===== config.mk =====
export PLATFORM = asap7
export DESIGN_NAME = dram_sdp_wr_arbiter_flat
export DESIGN_NICKNAME = d
export VERILOG_FILES = /design/src/rtl/dram_sdp_wr_arbiter_pkg.sv /design/src/rtl/dram_sdp_wr_arbiter_if.sv /design/src/rtl/dram_sdp_wr_arbiter_rr_arb2.sv /design/src/rtl/dram_sdp_wr_arbiter.sv /design/src/flat_wrapper.sv
export SDC_FILE = /design/constraint.sdc
export NUM_CORES = 1
export LEC_CHECK = 0
export ABC_CLOCK_PERIOD_IN_PS = 195
export BUFFER_PORTS_ARGS = -buffer_cell BUFx2_ASAP7_75t_R
export CORE_MARGIN = 1.5
export CORE_UTILIZATION = 35
export CORNER = BC
export DETAILED_ROUTE_END_ITERATION = 8
export PLACE_DENSITY = 0.76
export SETUP_SLACK_MARGIN = 40.0
export SYNTH_ARGS = -nofsm -noshare
export SYNTH_HDL_FRONTEND = slang
export SYNTH_SLANG_ARGS = --single-unit

===== constraint.sdc =====
# times in ps, capacitances in fF
create_clock -name clk -period 195 [get_ports clk]
set_clock_uncertainty 10 [all_clocks]
set_input_delay 19.5 -clock clk [delete_from_list [all_inputs] [get_ports clk]]
set_output_delay 19.5 -clock clk [all_outputs]
set_load 0.5 [all_outputs]

===== src/rtl/dram_sdp_wr_arbiter_pkg.sv =====
// Shared types, default sizes and the clogb2 helper for the DRAM_SDP write arbiter.
package dram_sdp_wr_arbiter_pkg;

    localparam int unsigned RAM_WIDTH_DEF = 32;
    localparam int unsigned RAM_DEPTH_DEF = 64;
    localparam int unsigned MAX_BURST_DEF = 16;

    typedef enum logic {
        ARB_IDLE  = 1'b0,
        ARB_BURST = 1'b1
    } arb_state_t;

    typedef enum logic {
        PRI_STORE  = 1'b0,
        PRI_REFILL = 1'b1
    } arb_pri_t;

    // Number of bits needed to hold 'value' (same convention as DRAM_SDP).
    function automatic int unsigned clogb2(input int unsigned value);
        int unsigned v;
        int unsigned n;
        v = value;
        n = 0;
        while (v > 0) begin
            n = n + 1;
            v = v >> 1;
        end
        return n;
    endfunction

endpackage


===== src/rtl/dram_sdp_wr_arbiter_if.sv =====
// Store and refill request/handshake bundle between the LSU/refill FSM and the arbiter.
interface dram_sdp_wr_arbiter_if #(
    parameter int unsigned AW = 6,
    parameter int unsigned LW = 4,
    parameter int unsigned W  = 32
);
    logic          st_valid;
    logic          st_ready;
    logic [AW-1:0] st_addr;
    logic [W-1:0]  st_data;

    logic          rf_req;
    logic          rf_ack;
    logic [AW-1:0] rf_addr;
    logic [LW-1:0] rf_len;
    logic          rf_valid;
    logic          rf_ready;
    logic [W-1:0]  rf_data;
    logic          rf_done;

    modport master (
        output st_valid, st_addr, st_data,
        output rf_req, rf_addr, rf_len, rf_valid, rf_data,
        input  st_ready, rf_ack, rf_ready, rf_done
    );

    modport slave (
        input  st_valid, st_addr, st_data,
        input  rf_req, rf_addr, rf_len, rf_valid, rf_data,
        output st_ready, rf_ack, rf_ready, rf_done
    );
endinterface


===== src/rtl/dram_sdp_wr_arbiter_rr_arb2.sv =====
// Two-requester round-robin pick (store vs refill) with its priority flop.
module dram_sdp_wr_arbiter_rr_arb2
    import dram_sdp_wr_arbiter_pkg::*;
(
    input  logic clk,
    input  logic rst,
    input  logic en_i,
    input  logic req_st_i,
    input  logic req_rf_i,
    output logic gnt_st_o,
    output logic gnt_rf_o
);

    arb_pri_t pri_q, pri_d;

    // Grant one requester; ties go to pri, and pri moves to the other side after any grant.
    always_comb begin
        gnt_st_o = en_i && req_st_i && (!req_rf_i || (pri_q == PRI_STORE));
        gnt_rf_o = en_i && req_rf_i && (!req_st_i || (pri_q == PRI_REFILL));
        pri_d    = pri_q;
        if (gnt_st_o) begin
            pri_d = PRI_REFILL;
        end else if (gnt_rf_o) begin
            pri_d = PRI_STORE;
        end
    end

    // Priority register.
    always_ff @(posedge clk or posedge rst) begin
        if (rst) begin
            pri_q <= PRI_STORE;
        end else begin
            pri_q <= pri_d;
        end
    end

endmodule


===== src/rtl/dram_sdp_wr_arbiter.sv =====
// Write-port arbiter in front of a DRAM_SDP: store vs multi-beat refill, registered
// write command, asynchronous read pass-through.
// Optional: define DRAM_WR_BYPASS_EN to forward the pending registered write to rd_data.
module dram_sdp_wr_arbiter
    import dram_sdp_wr_arbiter_pkg::*;
#(
    parameter  int unsigned RAM_WIDTH = RAM_WIDTH_DEF,
    parameter  int unsigned RAM_DEPTH = RAM_DEPTH_DEF,
    parameter  int unsigned MAX_BURST = MAX_BURST_DEF,
    localparam int unsigned AW        = clogb2(RAM_DEPTH - 1),
    localparam int unsigned LW        = clogb2(MAX_BURST - 1)
) (
    input  logic                 clk,
    input  logic                 rst,
    dram_sdp_wr_arbiter_if.slave bus,
    output logic                 busy,
    output logic [AW-1:0]        ram_addr_w,
    output logic [RAM_WIDTH-1:0] ram_din_w,
    output logic                 ram_we_w,
    input  logic [AW-1:0]        rd_addr,
    output logic [AW-1:0]        ram_addr_r,
    input  logic [RAM_WIDTH-1:0] ram_dout_r,
    output logic [RAM_WIDTH-1:0] rd_data
);

    arb_state_t           state_q, state_d;
    logic [LW-1:0]        cnt_q, cnt_d;
    logic [LW-1:0]        len_q, len_d;
    logic [AW-1:0]        base_q, base_d;

    logic                 arb_en, gnt_st, gnt_rf;
    logic                 st_hs, rf_hs, last_beat;
    logic [AW-1:0]        beat_addr;

    logic                 we_q;
    logic [AW-1:0]        waddr_q;
    logic [RAM_WIDTH-1:0] wdata_q;
    logic                 done_q;

    // Grants are only offered from IDLE and never while reset is held.
    assign arb_en = !rst && (state_q == ARB_IDLE);

    dram_sdp_wr_arbiter_rr_arb2 u_rr_arb2 (
        .clk      (clk),
        .rst      (rst),
        .en_i     (arb_en),
        .req_st_i (bus.st_valid),
        .req_rf_i (bus.rf_req),
        .gnt_st_o (gnt_st),
        .gnt_rf_o (gnt_rf)
    );

    // Wrap past the last entry is plain AW-bit truncation.
    assign beat_addr = base_q + AW'(cnt_q);

    // FSM state and burst bookkeeping registers.
    always_ff @(posedge clk or posedge rst) begin
        if (rst) begin
            state_q <= ARB_IDLE;
            cnt_q   <= '0;
            len_q   <= '0;
            base_q  <= '0;
        end else begin
            state_q <= state_d;
            cnt_q   <= cnt_d;
            len_q   <= len_d;
            base_q  <= base_d;
        end
    end

    // Next state: accept a burst from IDLE, count beats, leave on the final beat.
    always_comb begin
        state_d = state_q;
        cnt_d   = cnt_q;
        len_d   = len_q;
        base_d  = base_q;
        unique case (state_q)
            ARB_IDLE: begin
                if (gnt_rf) begin
                    base_d  = bus.rf_addr;
                    len_d   = bus.rf_len;
                    cnt_d   = '0;
                    state_d = ARB_BURST;
                end
            end
            ARB_BURST: begin
                if (rf_hs) begin
                    cnt_d = cnt_q + 1'b1;
                    if (last_beat) begin
                        state_d = ARB_IDLE;
                    end
                end
            end
            default: state_d = ARB_IDLE;
        endcase
    end

    // Handshake outputs and the write handshakes they imply.
    always_comb begin
        bus.st_ready = gnt_st;
        bus.rf_ack   = gnt_rf;
        bus.rf_ready = !rst && (state_q == ARB_BURST);
        busy         = (state_q == ARB_BURST);
        st_hs        = bus.st_valid && gnt_st;
        rf_hs        = bus.rf_valid && bus.rf_ready;
        last_beat    = rf_hs && (cnt_q == len_q);
    end

    // Registered write command: one cycle after the handshake; address/data hold when idle.
    always_ff @(posedge clk or posedge rst) begin
        if (rst) begin
            we_q    <= 1'b0;
            waddr_q <= '0;
            wdata_q <= '0;
            done_q  <= 1'b0;
        end else begin
            we_q   <= st_hs || rf_hs;
            done_q <= last_beat;
            if (st_hs) begin
                waddr_q <= bus.st_addr;
                wdata_q <= bus.st_data;
            end else if (rf_hs) begin
                waddr_q <= beat_addr;
                wdata_q <= bus.rf_data;
            end
        end
    end

    assign ram_we_w    = we_q;
    assign ram_addr_w  = waddr_q;
    assign ram_din_w   = wdata_q;
    assign bus.rf_done = done_q;

    assign ram_addr_r = rd_addr;

`ifdef DRAM_WR_BYPASS_EN
    assign rd_data = (we_q && (waddr_q == rd_addr)) ? wdata_q : ram_dout_r;
`else
    assign rd_data = ram_dout_r;
`endif

endmodule


===== src/flat_wrapper.sv =====
// flat-port wrapper written by rule: the top's interface ports become plain ports
module dram_sdp_wr_arbiter_flat import dram_sdp_wr_arbiter_pkg::*;
#(
    parameter  int unsigned RAM_WIDTH = RAM_WIDTH_DEF,
    parameter  int unsigned RAM_DEPTH = RAM_DEPTH_DEF,
    parameter  int unsigned MAX_BURST = MAX_BURST_DEF,
    localparam int unsigned AW        = clogb2(RAM_DEPTH - 1),
    localparam int unsigned LW        = clogb2(MAX_BURST - 1)
)
  (clk, rst, busy, ram_addr_w, ram_din_w, ram_we_w, rd_addr, ram_addr_r, ram_dout_r, rd_data, bus_st_valid, bus_st_addr, bus_st_data, bus_rf_req, bus_rf_addr, bus_rf_len, bus_rf_valid, bus_rf_data, bus_st_ready, bus_rf_ack, bus_rf_ready, bus_rf_done);
  dram_sdp_wr_arbiter_if #(.AW((clogb2((64) - 1))), .LW((clogb2((16) - 1))), .W((32))) bus_i ();
  input  logic clk;
  input  logic rst;
  output logic busy;
  output logic [AW-1:0] ram_addr_w;
  output logic [RAM_WIDTH-1:0] ram_din_w;
  output logic ram_we_w;
  input  logic [AW-1:0] rd_addr;
  output logic [AW-1:0] ram_addr_r;
  input  logic [RAM_WIDTH-1:0] ram_dout_r;
  output logic [RAM_WIDTH-1:0] rd_data;
  input wire logic [$bits(bus_i.st_valid)-1:0] bus_st_valid;
  input wire logic [$bits(bus_i.st_addr)-1:0] bus_st_addr;
  input wire logic [$bits(bus_i.st_data)-1:0] bus_st_data;
  input wire logic [$bits(bus_i.rf_req)-1:0] bus_rf_req;
  input wire logic [$bits(bus_i.rf_addr)-1:0] bus_rf_addr;
  input wire logic [$bits(bus_i.rf_len)-1:0] bus_rf_len;
  input wire logic [$bits(bus_i.rf_valid)-1:0] bus_rf_valid;
  input wire logic [$bits(bus_i.rf_data)-1:0] bus_rf_data;
  output wire logic [$bits(bus_i.st_ready)-1:0] bus_st_ready;
  output wire logic [$bits(bus_i.rf_ack)-1:0] bus_rf_ack;
  output wire logic [$bits(bus_i.rf_ready)-1:0] bus_rf_ready;
  output wire logic [$bits(bus_i.rf_done)-1:0] bus_rf_done;
  assign bus_i.st_valid = bus_st_valid;
  assign bus_i.st_addr = bus_st_addr;
  assign bus_i.st_data = bus_st_data;
  assign bus_i.rf_req = bus_rf_req;
  assign bus_i.rf_addr = bus_rf_addr;
  assign bus_i.rf_len = bus_rf_len;
  assign bus_i.rf_valid = bus_rf_valid;
  assign bus_i.rf_data = bus_rf_data;
  assign bus_st_ready = bus_i.st_ready;
  assign bus_rf_ack = bus_i.rf_ack;
  assign bus_rf_ready = bus_i.rf_ready;
  assign bus_rf_done = bus_i.rf_done;
  dram_sdp_wr_arbiter #(.RAM_WIDTH(RAM_WIDTH), .RAM_DEPTH(RAM_DEPTH), .MAX_BURST(MAX_BURST)) u_core (.clk(clk), .rst(rst), .bus(bus_i), .busy(busy), .ram_addr_w(ram_addr_w), .ram_din_w(ram_din_w), .ram_we_w(ram_we_w), .rd_addr(rd_addr), .ram_addr_r(ram_addr_r), .ram_dout_r(ram_dout_r), .rd_data(rd_data));
endmodule

==> results of run 1 <==
critical path: stages, from the launching register on:
cell and delay [ps]:
DFFASRHQNx1 48, INVx2 7, OR3x4 31, AO21x2 21
BUFx6f 14, INVx4 5, BUFx3 11
metal layers:
layer / vias up / wire length [um] / GRT usage [%]
M5: 10 / 100 / 3.64
M2: 2277 / 440 / 16.1
M3: 352 / 723 / 17.7
M1: 1603 / - / -
M6: 0 / 1 / 0.149
M7: - / 0 / 0
M4: 131 / 164 / 2.70
logic make-up (layout without fill, tap and decap cells):
family | Yosys count | after routing
AO/OA/AOI/OAI | 105 | 105
XOR/XNOR | 9 | 9
adder cells (fa/ha/maj) | 1 | 1
buffers and inverters | 107 | 356
flip-flops | 56 | 56
other | 1 | 56
AND/OR/NAND/NOR | 36 | 41
cell type report:
type	count	area share [%]
timing repair buffer	303	34.8
clock buffer	5	0.714
inverter	48	3.24
sequential	56	29.7
multi-input combinational	156	24.8
tie	56	3.43
tap	82	3.34
report_power, final:
group	total, mW	internal [mW]	switching (mW)	leakage (nW)
Clock	0.186	0.0626	0.123	0.381
Sequential	0.871	0.737	0.133	6.55
Combinational	1.43	0.872	0.561	33.9
worst paths after layout:
| path | slack, ps | to | cells past startpoint | from |
|---|---|---|---|---|
| min in group asynchronous | 3 | u_core.ram_addr_w[2] | 3 | rst |
| worst min register to register | 31 | u_core.u_rr_arb2.pri_q | 1 | u_core.u_rr_arb2.pri_q |
| worst min-delay path | 0.3 | u_core.ram_din_w[16] | 4 | bus_rf_data[16] |
| worst max register to register | -11 | u_core.ram_addr_w[2] | 9 | u_core.busy |
| max in group asynchronous | 126 | u_core.ram_addr_w[4] | 3 | rst |
| worst max-delay path | -15 | bus_rf_ack | 6 | u_core.busy |
cells in the final DEF (no fill, tap or decap), types with 6 or more instances in the layout:
master	instances
AO32x1	33
OA21x2	14
BUFx2	251
BUFx3	23
BUFx6f	25
XNOR2x2	8
NAND2x2	9
INVx1	43
AO21x1	38
TIEHIx1	56
OA211x2	6
DFFASRHQNx1	56
state kept, by name, summed over array words and instances (netlist names):
| signal | cells |
|---|---|
| u_core.ram_din_w | 32 |
| u_core.base_q | 6 |
| u_core.ram_addr_w | 6 |
| u_core.cnt_q | 4 |
| u_core.len_q | 4 |
| u_core.bus.rf_done | 1 |
| u_core.busy | 1 |
| u_core.ram_we_w | 1 |
| u_core.u_rr_arb2.pri_q | 1 |
through the flow:
stage                     hold slack (ps)  cell area [um2]  cells  power [mW]  setup WS (ps)
after floorplan                      9.65             47.9    370        1.76          -18.0
after global routing               0.0220             71.5    706        2.58          -19.5
after CTS                         -0.0328             69.9    691        2.45          -16.0
final                               0.336             71.5    706        2.49          -15.5
after global placement               24.0             56.4    541        2.05         -0.860
after detailed placement             24.3             56.4    541        2.07          -4.66
timing repair:
action,CTS,global route
endpoints found under the hold margin,48,10
gates resized for setup,42,12
gates cloned,8,1
hold buffers,116,10
endpoints found under the setup margin,59,59
pin swaps,16,20
setup buffers,21,4
==> flow_summary.yaml, run 1 <==
run_status:
  run_status: "finished with violations"
  failed_checks: "negative setup slack"
sta:
  tightestPinTransition_ps: 151
  rsz_0062_raised_after_global_routing: "true"
  worst_slew_margin_rel_pct: 52.8
  final.period_utilization_pct: 108
  final.setup.tns_ps: -258
  worst_slack_ps: -15.5
  hold_viol: 0
  clock.fmax_mhz: 4750
  final_max_slew_viol_count: 0
  finalSetupViolations: 50
  final_critical_delay_including_setup_and_external_delays_ps: 210
detailed_routing:
  routed_length_per_instance_um: 2.02
  drt-pass1-iter-count: 4
  vias: 4373
  detailedRoute.firstIterationViolations: 127
  aggregate_routed_wire_length_um: 1430
  drc: 0
  viasPerCell: 6.19
  route.antenna.remaining_nets: 0
place:
  gp_congestion: 0.518
  place_hpwl_um: 847
  port-buffer-count: 128
synthesis:
  synth-adder-area-share_pct: 0.458
  synth-simple-area-share_pct: 7.55
  synth-seq-area-share_pct: 47.6
  synth_comb_area_leader: "compound AO/OA/AOI/OAI gates"
  postSynth.asyncResetShare_pct: 100
  synth_common_cells: "DFFASRHQNx1, BUFx2, INVx1"
  synthDominantCellAreaShare_pct: 47.6
  yosys.area_share.xor_xnor_pct: 3.24
  yosysTopAreaCell: "DFFASRHQNx1"
  synth.ff_latch_count: 56
  synthFlopType: "DFFASRHQNx1"
  synth.yosys.warnings: 1
  synth_top_cells_by_area: "DFFASRHQNx1, AO32x1, BUFx2, AO21x1, INVx1"
  synthDistinctLibCells: 34
  synth-compound-area-share_pct: 25.5
  avgSynthCellArea_um2: 0.142
  netlist_instances: 315
  synth_most_common_cell: "DFFASRHQNx1"
  post_synth_instance_area_um2: 44.6
die:
  core_region_area_um2: 124
  overall_die_width_um: 14.3
  dieArea_um2: 204
  num_io_pins: 205
  row_count: 41
  initial_utilization_pct: 35.9
  floorplan.die.height_um: 14.3
min_path:
  hold_path.class: "in -> reg"
clock_network:
  clock-sinks: 56
  cts_buffers: 5
  clk_latency_ps: 45
  h-tree-depth: 2
  tritoncts: "done"
  clkTransAtPathRegs_ps: 21
  cts_max_path_buffers: 2
  clk_root_buffer_cell: "BUFx4"
global_routing:
  grt_pass1_wl_um: 2200
  gr-usage-all-layers_pct: 8.28
  overflow_left_after_global_routing: 0
  via_count_of_the_first_global_routing_pass: 4212
  grt_max_degree: 57
finish:
  multi_input_comb_area_um2: 17.7
  layout.nets: 750
  post_route_cells_drive_above_1_share_pct: 59.6
  fill_cell_count: 557
  final_util_pct: 57.5
  area.sequential_um2: 21.2
  layout_overhead_on_the_synthesized_area_pct: 60.3
  diodes: 0
power:
  power_density_nw_per_um2: 34800
  power_leakage_nw: 40.9
  ir_drop_uv: 13400
setup_path:
  crit_type: "reg -> out"
  crit_fanout: 2
  worst_ep_required_time_ps: 166
  timing.critical_path.from_type: "register"
  cp.arrival_ps: 181
  worst_setup_path_end_kind: "output port"
flow_run:
  drv.max_cap_violation_count: 0
Power figures use the tool's default switching activity.
==> inputs of run 2 (changes only) <==
--- a/config.mk
+++ b/config.mk
@@ -5,13 +5,14 @@
 export SDC_FILE = /design/constraint.sdc
 export NUM_CORES = 1
 export LEC_CHECK = 0
-export ABC_CLOCK_PERIOD_IN_PS = 195
+export ABC_CLOCK_PERIOD_IN_PS = 200
 export BUFFER_PORTS_ARGS = -buffer_cell BUFx2_ASAP7_75t_R
 export CORE_MARGIN = 1.5
-export CORE_UTILIZATION = 35
+export CORE_UTILIZATION = 30
 export CORNER = BC
+export CTS_CLUSTER_SIZE = 30
 export DETAILED_ROUTE_END_ITERATION = 8
-export PLACE_DENSITY = 0.76
+export PLACE_DENSITY = 0.66
 export SETUP_SLACK_MARGIN = 40.0
 export SYNTH_ARGS = -nofsm -noshare
 export SYNTH_HDL_FRONTEND = slang
==> constraint.sdc (replaced) <==
# times in ps, capacitances in fF
create_clock -name clk -period 200 [get_ports clk]
set_clock_uncertainty 10 [all_clocks]
set_input_delay 20 -clock clk [delete_from_list [all_inputs] [get_ports clk]]
set_output_delay 20 -clock clk [all_outputs]
set_load 0.5 [all_outputs]
==> flow_summary.yaml, run 2 (synthesis gave the netlist of run 1 again) <==
run_status:
  run_status: "finished with violations"
  failed_checks: "negative setup slack"
setup_path:
  timing.critical_path.from_type: "register"
  crit-reg2reg-capture: "u_core.ram_din_w[24]"
  worst_setup_path_end_kind: "output port"
  r2r_cells: 7
  setup.reg_to_reg.worst_slack_ps: -5
  crit_fanout: 2
  crit_type: "reg -> out"
  crit-reg2reg-launch: "u_core.busy"
  worst_ep_required_time_ps: 170
  cp.arrival_ps: 183
power:
  power_density_nw_per_um2: 33300
  power_leakage_nw: 40.1
  ir_drop_uv: 7570
clock_network:
  cts_buffers: 5
  cts_max_path_buffers: 2
  clock-sinks: 56
  clk_root_buffer_cell: "BUFx4"
  tritoncts: "done"
  h-tree-depth: 2
  clkTransAtPathRegs_ps: 23
  clk_latency_ps: 46
detailed_routing:
  drt-pass1-iter-count: 5
  aggregate_routed_wire_length_um: 1440
  drc: 0
  detailroute.wirelength.m3_um: 699
  detailedRoute.firstIterationViolations: 83
  routed_length_per_instance_um: 1.94
  sum_of_m4_wire_segment_lengths_after_detailed_routing_um: 193
  route.antenna.remaining_nets: 0
  wl_m2_um: 442
  vias: 4504
  viasPerCell: 6.08
die:
  initial_utilization_pct: 30.9
  num_io_pins: 205
  row_count: 44
  floorplan.die.height_um: 15.2
  overall_die_width_um: 15.2
  core_region_area_um2: 144
  dieArea_um2: 231
finish:
  area.sequential_um2: 21.2
  diodes: 0
  leading_cell_type_in_the_layout_fill_and_taps_excluded: "BUFx2"
  layout_overhead_on_the_synthesized_area_pct: 63.6
  final_util_pct: 50.5
  commonest_cells_after_routing_fill_and_taps_aside: "BUFx2, DFFASRHQNx1, TIEHIx1"
  layout.nets: 777
  largest_register_ff_count: 32
  post_route_cells_drive_above_1_share_pct: 61.7
  post_layout_nonfiller_instances: 741
  multi_input_comb_area_um2: 17.4
  fill_cell_count: 613
flow_run:
  drv.max_cap_violation_count: 0
global_routing:
  grt_max_degree: 57
  gr-usage-all-layers_pct: 6.93
  grt_pass1_wl_um: 2030
  overflow_left_after_global_routing: 0
  via_count_of_the_first_global_routing_pass: 4079
sta:
  worst_slack_ps: -12.9
  rsz_0062_raised_after_global_routing: "true"
  clock.fmax_mhz: 4700
  worst_slew_margin_rel_pct: 54.1
  final_critical_delay_including_setup_and_external_delays_ps: 213
  final.period_utilization_pct: 106
  hold_viol: 0
  finalSetupViolations: 23
  final.setup.tns_ps: -70.3
  worst_hold_slack_ps: 1.55
  tightestPinTransition_ps: 147
  final_max_slew_viol_count: 0
place:
  port-buffer-count: 128
  placed_cells: 542
  place_hpwl_um: 848
  gp_congestion: 0.540
  place_worst_setup_slack_ps: 0.622
min_path:
  hold_path.class: "in -> async"
[run 2: cell types whose count changed in the layout (fill, tap and decap cells not counted), sizes merged]
cell	change
AND2	-3
CKINVDC	+1
BUF	+31
[run 2: critical path, stage by stage (launching register included)]
cell	delay [ps]
DFFASRHQNx1	48
INVx2	7
OR3x4	31
AO21x2	21
BUFx6f	14
INVx4	5
BUFx6f	10
[run 2: cell type report]
cell class	instances	area share, %
Multi-Input combinational cell	153	23.9
Clock inverter	1	0.120
Inverter	48	3.48
Tie cell	56	3.36
Tap cell	88	3.52
Clock buffer	6	1.02
Timing Repair Buffer	333	35.5
Sequential cell	56	29.1
[run 2: how the worst max path moves through the flow]
stage                                       to  slack [ps]            start  depth (start not counted)
after floorplan           u_core.ram_addr_w[2]         -13  u_core.cnt_q[0]                          8
after global placement    u_core.ram_addr_w[2]           2  u_core.cnt_q[1]                          6
after detailed placement  u_core.ram_addr_w[2]         0.6  u_core.cnt_q[1]                          6
after CTS                           bus_rf_ack         -15      u_core.busy                          6
after global routing                bus_rf_ack         -19      u_core.busy                          6
final                               bus_rf_ack         -13      u_core.busy                          6
[run 2: timing repair]
item / 4_1_cts / 5_1_grt
pin swaps: 10 / 4
setup buffers: 21 / 5
endpoints found under the hold margin: 49 / 35
gates cloned: 2 / 1
setup endpoints to repair: 59 / 59
resized for setup: 24 / 10
hold buffers: 116 / 47
[run 2: routing by layer]
layer	vias up	GRT usage, %	share of wire [%]
M7	-	0	0
M5	18	2.62	6.8
M4	133	3.04	13
M6	0	0.193	0.14
M1	1656	-	-
M2	2286	13.8	31
M3	411	14.2	49
[run 2: per-stage QoR]
step / area (um2) / power (mW)
2_1_floorplan: 48.1 / 1.72
3_3_place_gp: 56.1 / 1.98
3_5_place_dp: 56.1 / 1.99
4_1_cts: 68.5 / 2.37
5_1_grt: 72.9 / 2.52
6_report: 72.9 / 2.43
[run 2: power by group]
group / switching [mW] / internal, mW / total, mW
Sequential: 0.133 / 0.719 / 0.852
Clock: 0.133 / 0.0976 / 0.230
Combinational: 0.531 / 0.814 / 1.35
Total: 0.797 / 1.63 / 2.43
==> inputs of run 3 (changes only) <==
--- a/config.mk
+++ b/config.mk
@@ -5,7 +5,7 @@
 export SDC_FILE = /design/constraint.sdc
 export NUM_CORES = 1
 export LEC_CHECK = 0
-export ABC_CLOCK_PERIOD_IN_PS = 200
+export ABC_CLOCK_PERIOD_IN_PS = 220
 export BUFFER_PORTS_ARGS = -buffer_cell BUFx2_ASAP7_75t_R
 export CORE_MARGIN = 1.5
 export CORE_UTILIZATION = 30
==> constraint.sdc (replaced) <==
# times in ps, capacitances in fF
create_clock -name clk -period 220 [get_ports clk]
set_clock_uncertainty 10 [all_clocks]
set_input_delay 33 -clock clk [delete_from_list [all_inputs] [get_ports clk]]
set_output_delay 33 -clock clk [all_outputs]
set_load 0.5 [all_outputs]
==> flow_summary.yaml, run 3 (synthesis gave the netlist of run 1 again) <==
global_routing:
  use_m4_pct: 2.45
  grt_max_degree: 57
  top_usage_layer: "M3"
  grt_util_m3_pct: 12.7
  via_count_of_the_first_global_routing_pass: 3652
  use_m2_pct: 12.2
  gr-usage-all-layers_pct: 6.26
  overflow_left_after_global_routing: 0
  grt_pass1_wl_um: 1840
finish:
  finish.instance_area_um2: 65.0
  diodes: 0
  commonest_cells_after_routing_fill_and_taps_aside: "BUFx2, DFFASRHQNx1, TIEHIx1"
  leading_cell_type_in_the_layout_fill_and_taps_excluded: "BUFx2"
  largest_register_ff_count: 32
  layout_overhead_on_the_synthesized_area_pct: 45.8
  layout.nets: 668
  post_route_cells_drive_above_1_share_pct: 53.6
flow_run:
  drv.max_cap_violation_count: 0
power:
  ir_drop_uv: 7350
  seqPwrFrac_pct: 35.8
  post-layout-total-power_mw: 2.17
  sw_frac_of_total_pct: 32.0
  power_leakage_nw: 34.6
  power.share.clock_pct: 11.8
  power_switching_mw: 0.695
  internal-power_mw: 1.47
  share_comb_of_total_power_pct: 52.4
  power_density_nw_per_um2: 33300
clock_network:
  clock-sinks: 56
  cts_max_path_buffers: 2
  tritoncts: "done"
  clk_root_buffer_cell: "BUFx4"
  clkTransAtPathRegs_ps: 22
  h-tree-depth: 2
  clk_latency_ps: 45
  cts_buffers: 5
sta:
  worst_slack_ps: -3.74
  final_max_slew_viol_count: 0
  final_critical_delay_including_setup_and_external_delays_ps: 224
  clock.fmax_mhz: 4470
  finalSetupViolations: 1
  tightestPinTransition_ps: 150
  final.period_utilization_pct: 102
  hold_viol: 0
  rsz_0062_raised_after_global_routing: "true"
  worst_slew_margin_rel_pct: 53.1
detailed_routing:
  aggregate_routed_wire_length_um: 1220
  routed_length_per_instance_um: 1.92
  drc: 0
  viasPerCell: 6.18
  detailedRoute.firstIterationViolations: 72
  drt-pass1-iter-count: 5
  route.antenna.remaining_nets: 0
  vias: 3909
min_path:
  hold_path.class: "in -> reg"
setup_path:
  crit_type: "reg -> out"
  worst_ep_required_time_ps: 177
  crit_fanout: 4
  timing.critical_path.from_type: "register"
  worst_setup_path_end_kind: "output port"
  cp.arrival_ps: 181
place:
  post_dp_cell_area_um2: 55.8
  port-buffer-count: 128
  gp_congestion: 0.528
  place_hpwl_um: 859
die:
  dieArea_um2: 231
  core_region_area_um2: 144
  overall_die_width_um: 15.2
  initial_utilization_pct: 30.9
  floorplan.die.height_um: 15.2
  num_io_pins: 205
  row_count: 44
run_status:
  failed_checks: "negative setup slack"
  run_status: "finished with violations"
[run 3: critical path: stages (launching register included)]
cell,delay [ps]
DFFASRHQNx1,53
INVx2,8
OR3x4,32
AO21x1,19
INVx1,10
BUFx3,13
[run 3: metal layers]
metal / share of wire [%] / up-vias / wire length [um]
M1: - / 1440 / -
M2: 34 / 2013 / 411
M5: 8.6 / 12 / 105
M4: 12 / 130 / 146
M3: 45 / 314 / 549
M6: 0.082 / 0 / 1
M7: 0 / - / 0
[run 3: area by class of cell]
class / count / area [um2]
timing repair buffer: 224 / 17.8
clock buffer: 8 / 1.15
tap: 88 / 2.57
sequential: 56 / 21.2
multi-input combinational: 153 / 17.3
tie: 56 / 2.45
inverter: 48 / 2.55
fill: 696 / 79.3
[run 3: power by group through the flow]
stage / Clock [mW] / Sequential (mW) / Combinational [mW]
CTS: 0.261 / 0.777 / 1.12
detailed placement: 0 / 0.789 / 0.999
global placement: 0 / 0.787 / 0.991
global route: 0.272 / 0.789 / 1.19
finish: 0.256 / 0.777 / 1.13
floorplan: 0 / 0.772 / 0.781
[run 3: final timing paths]
check | start | end | slack, ps | cells past startpoint
worst max-delay path | u_core.busy | bus_rf_ack | -4 | 5
worst min-delay path | bus_st_data[31] | u_core.ram_din_w[31] | 3 | 3
worst max register to register | u_core.busy | u_core.base_q[4] | 10 | 8
worst min register to register | u_core.u_rr_arb2.pri_q | u_core.u_rr_arb2.pri_q | 32 | 1
max in group asynchronous | rst | u_core.ram_din_w[9] | 134 | 3
min in group asynchronous | rst | u_core.ram_din_w[20] | 21 | 3
[run 3: per-stage QoR]
| stage | TNS (ps) | util, % | setup WS (ps) | cells | hold slack, ps |
|---|---|---|---|---|---|
| final | -3.74 | 45.1 | -3.74 | 633 | 2.71 |
| after global routing | -16.2 | 45.1 | -9.61 | 633 | 0.00747 |
| after CTS | -4.15 | 43.9 | -3.98 | 616 | 0.0802 |
| after detailed placement | 0 | 38.6 | 20.0 | 537 | 30.7 |
| after global placement | 0 | 38.6 | 21.9 | 537 | 30.3 |
| after floorplan | 0 | - | 6.96 | 370 | 19.9 |
[run 3: timing repair]
action	CTS	global route
gates cloned	4	1
hold endpoints to repair	47	15
pin swaps	6	5
setup buffers	17	1
gates resized for setup	18	8
endpoints found under the setup margin	54	58
hold buffers	50	15
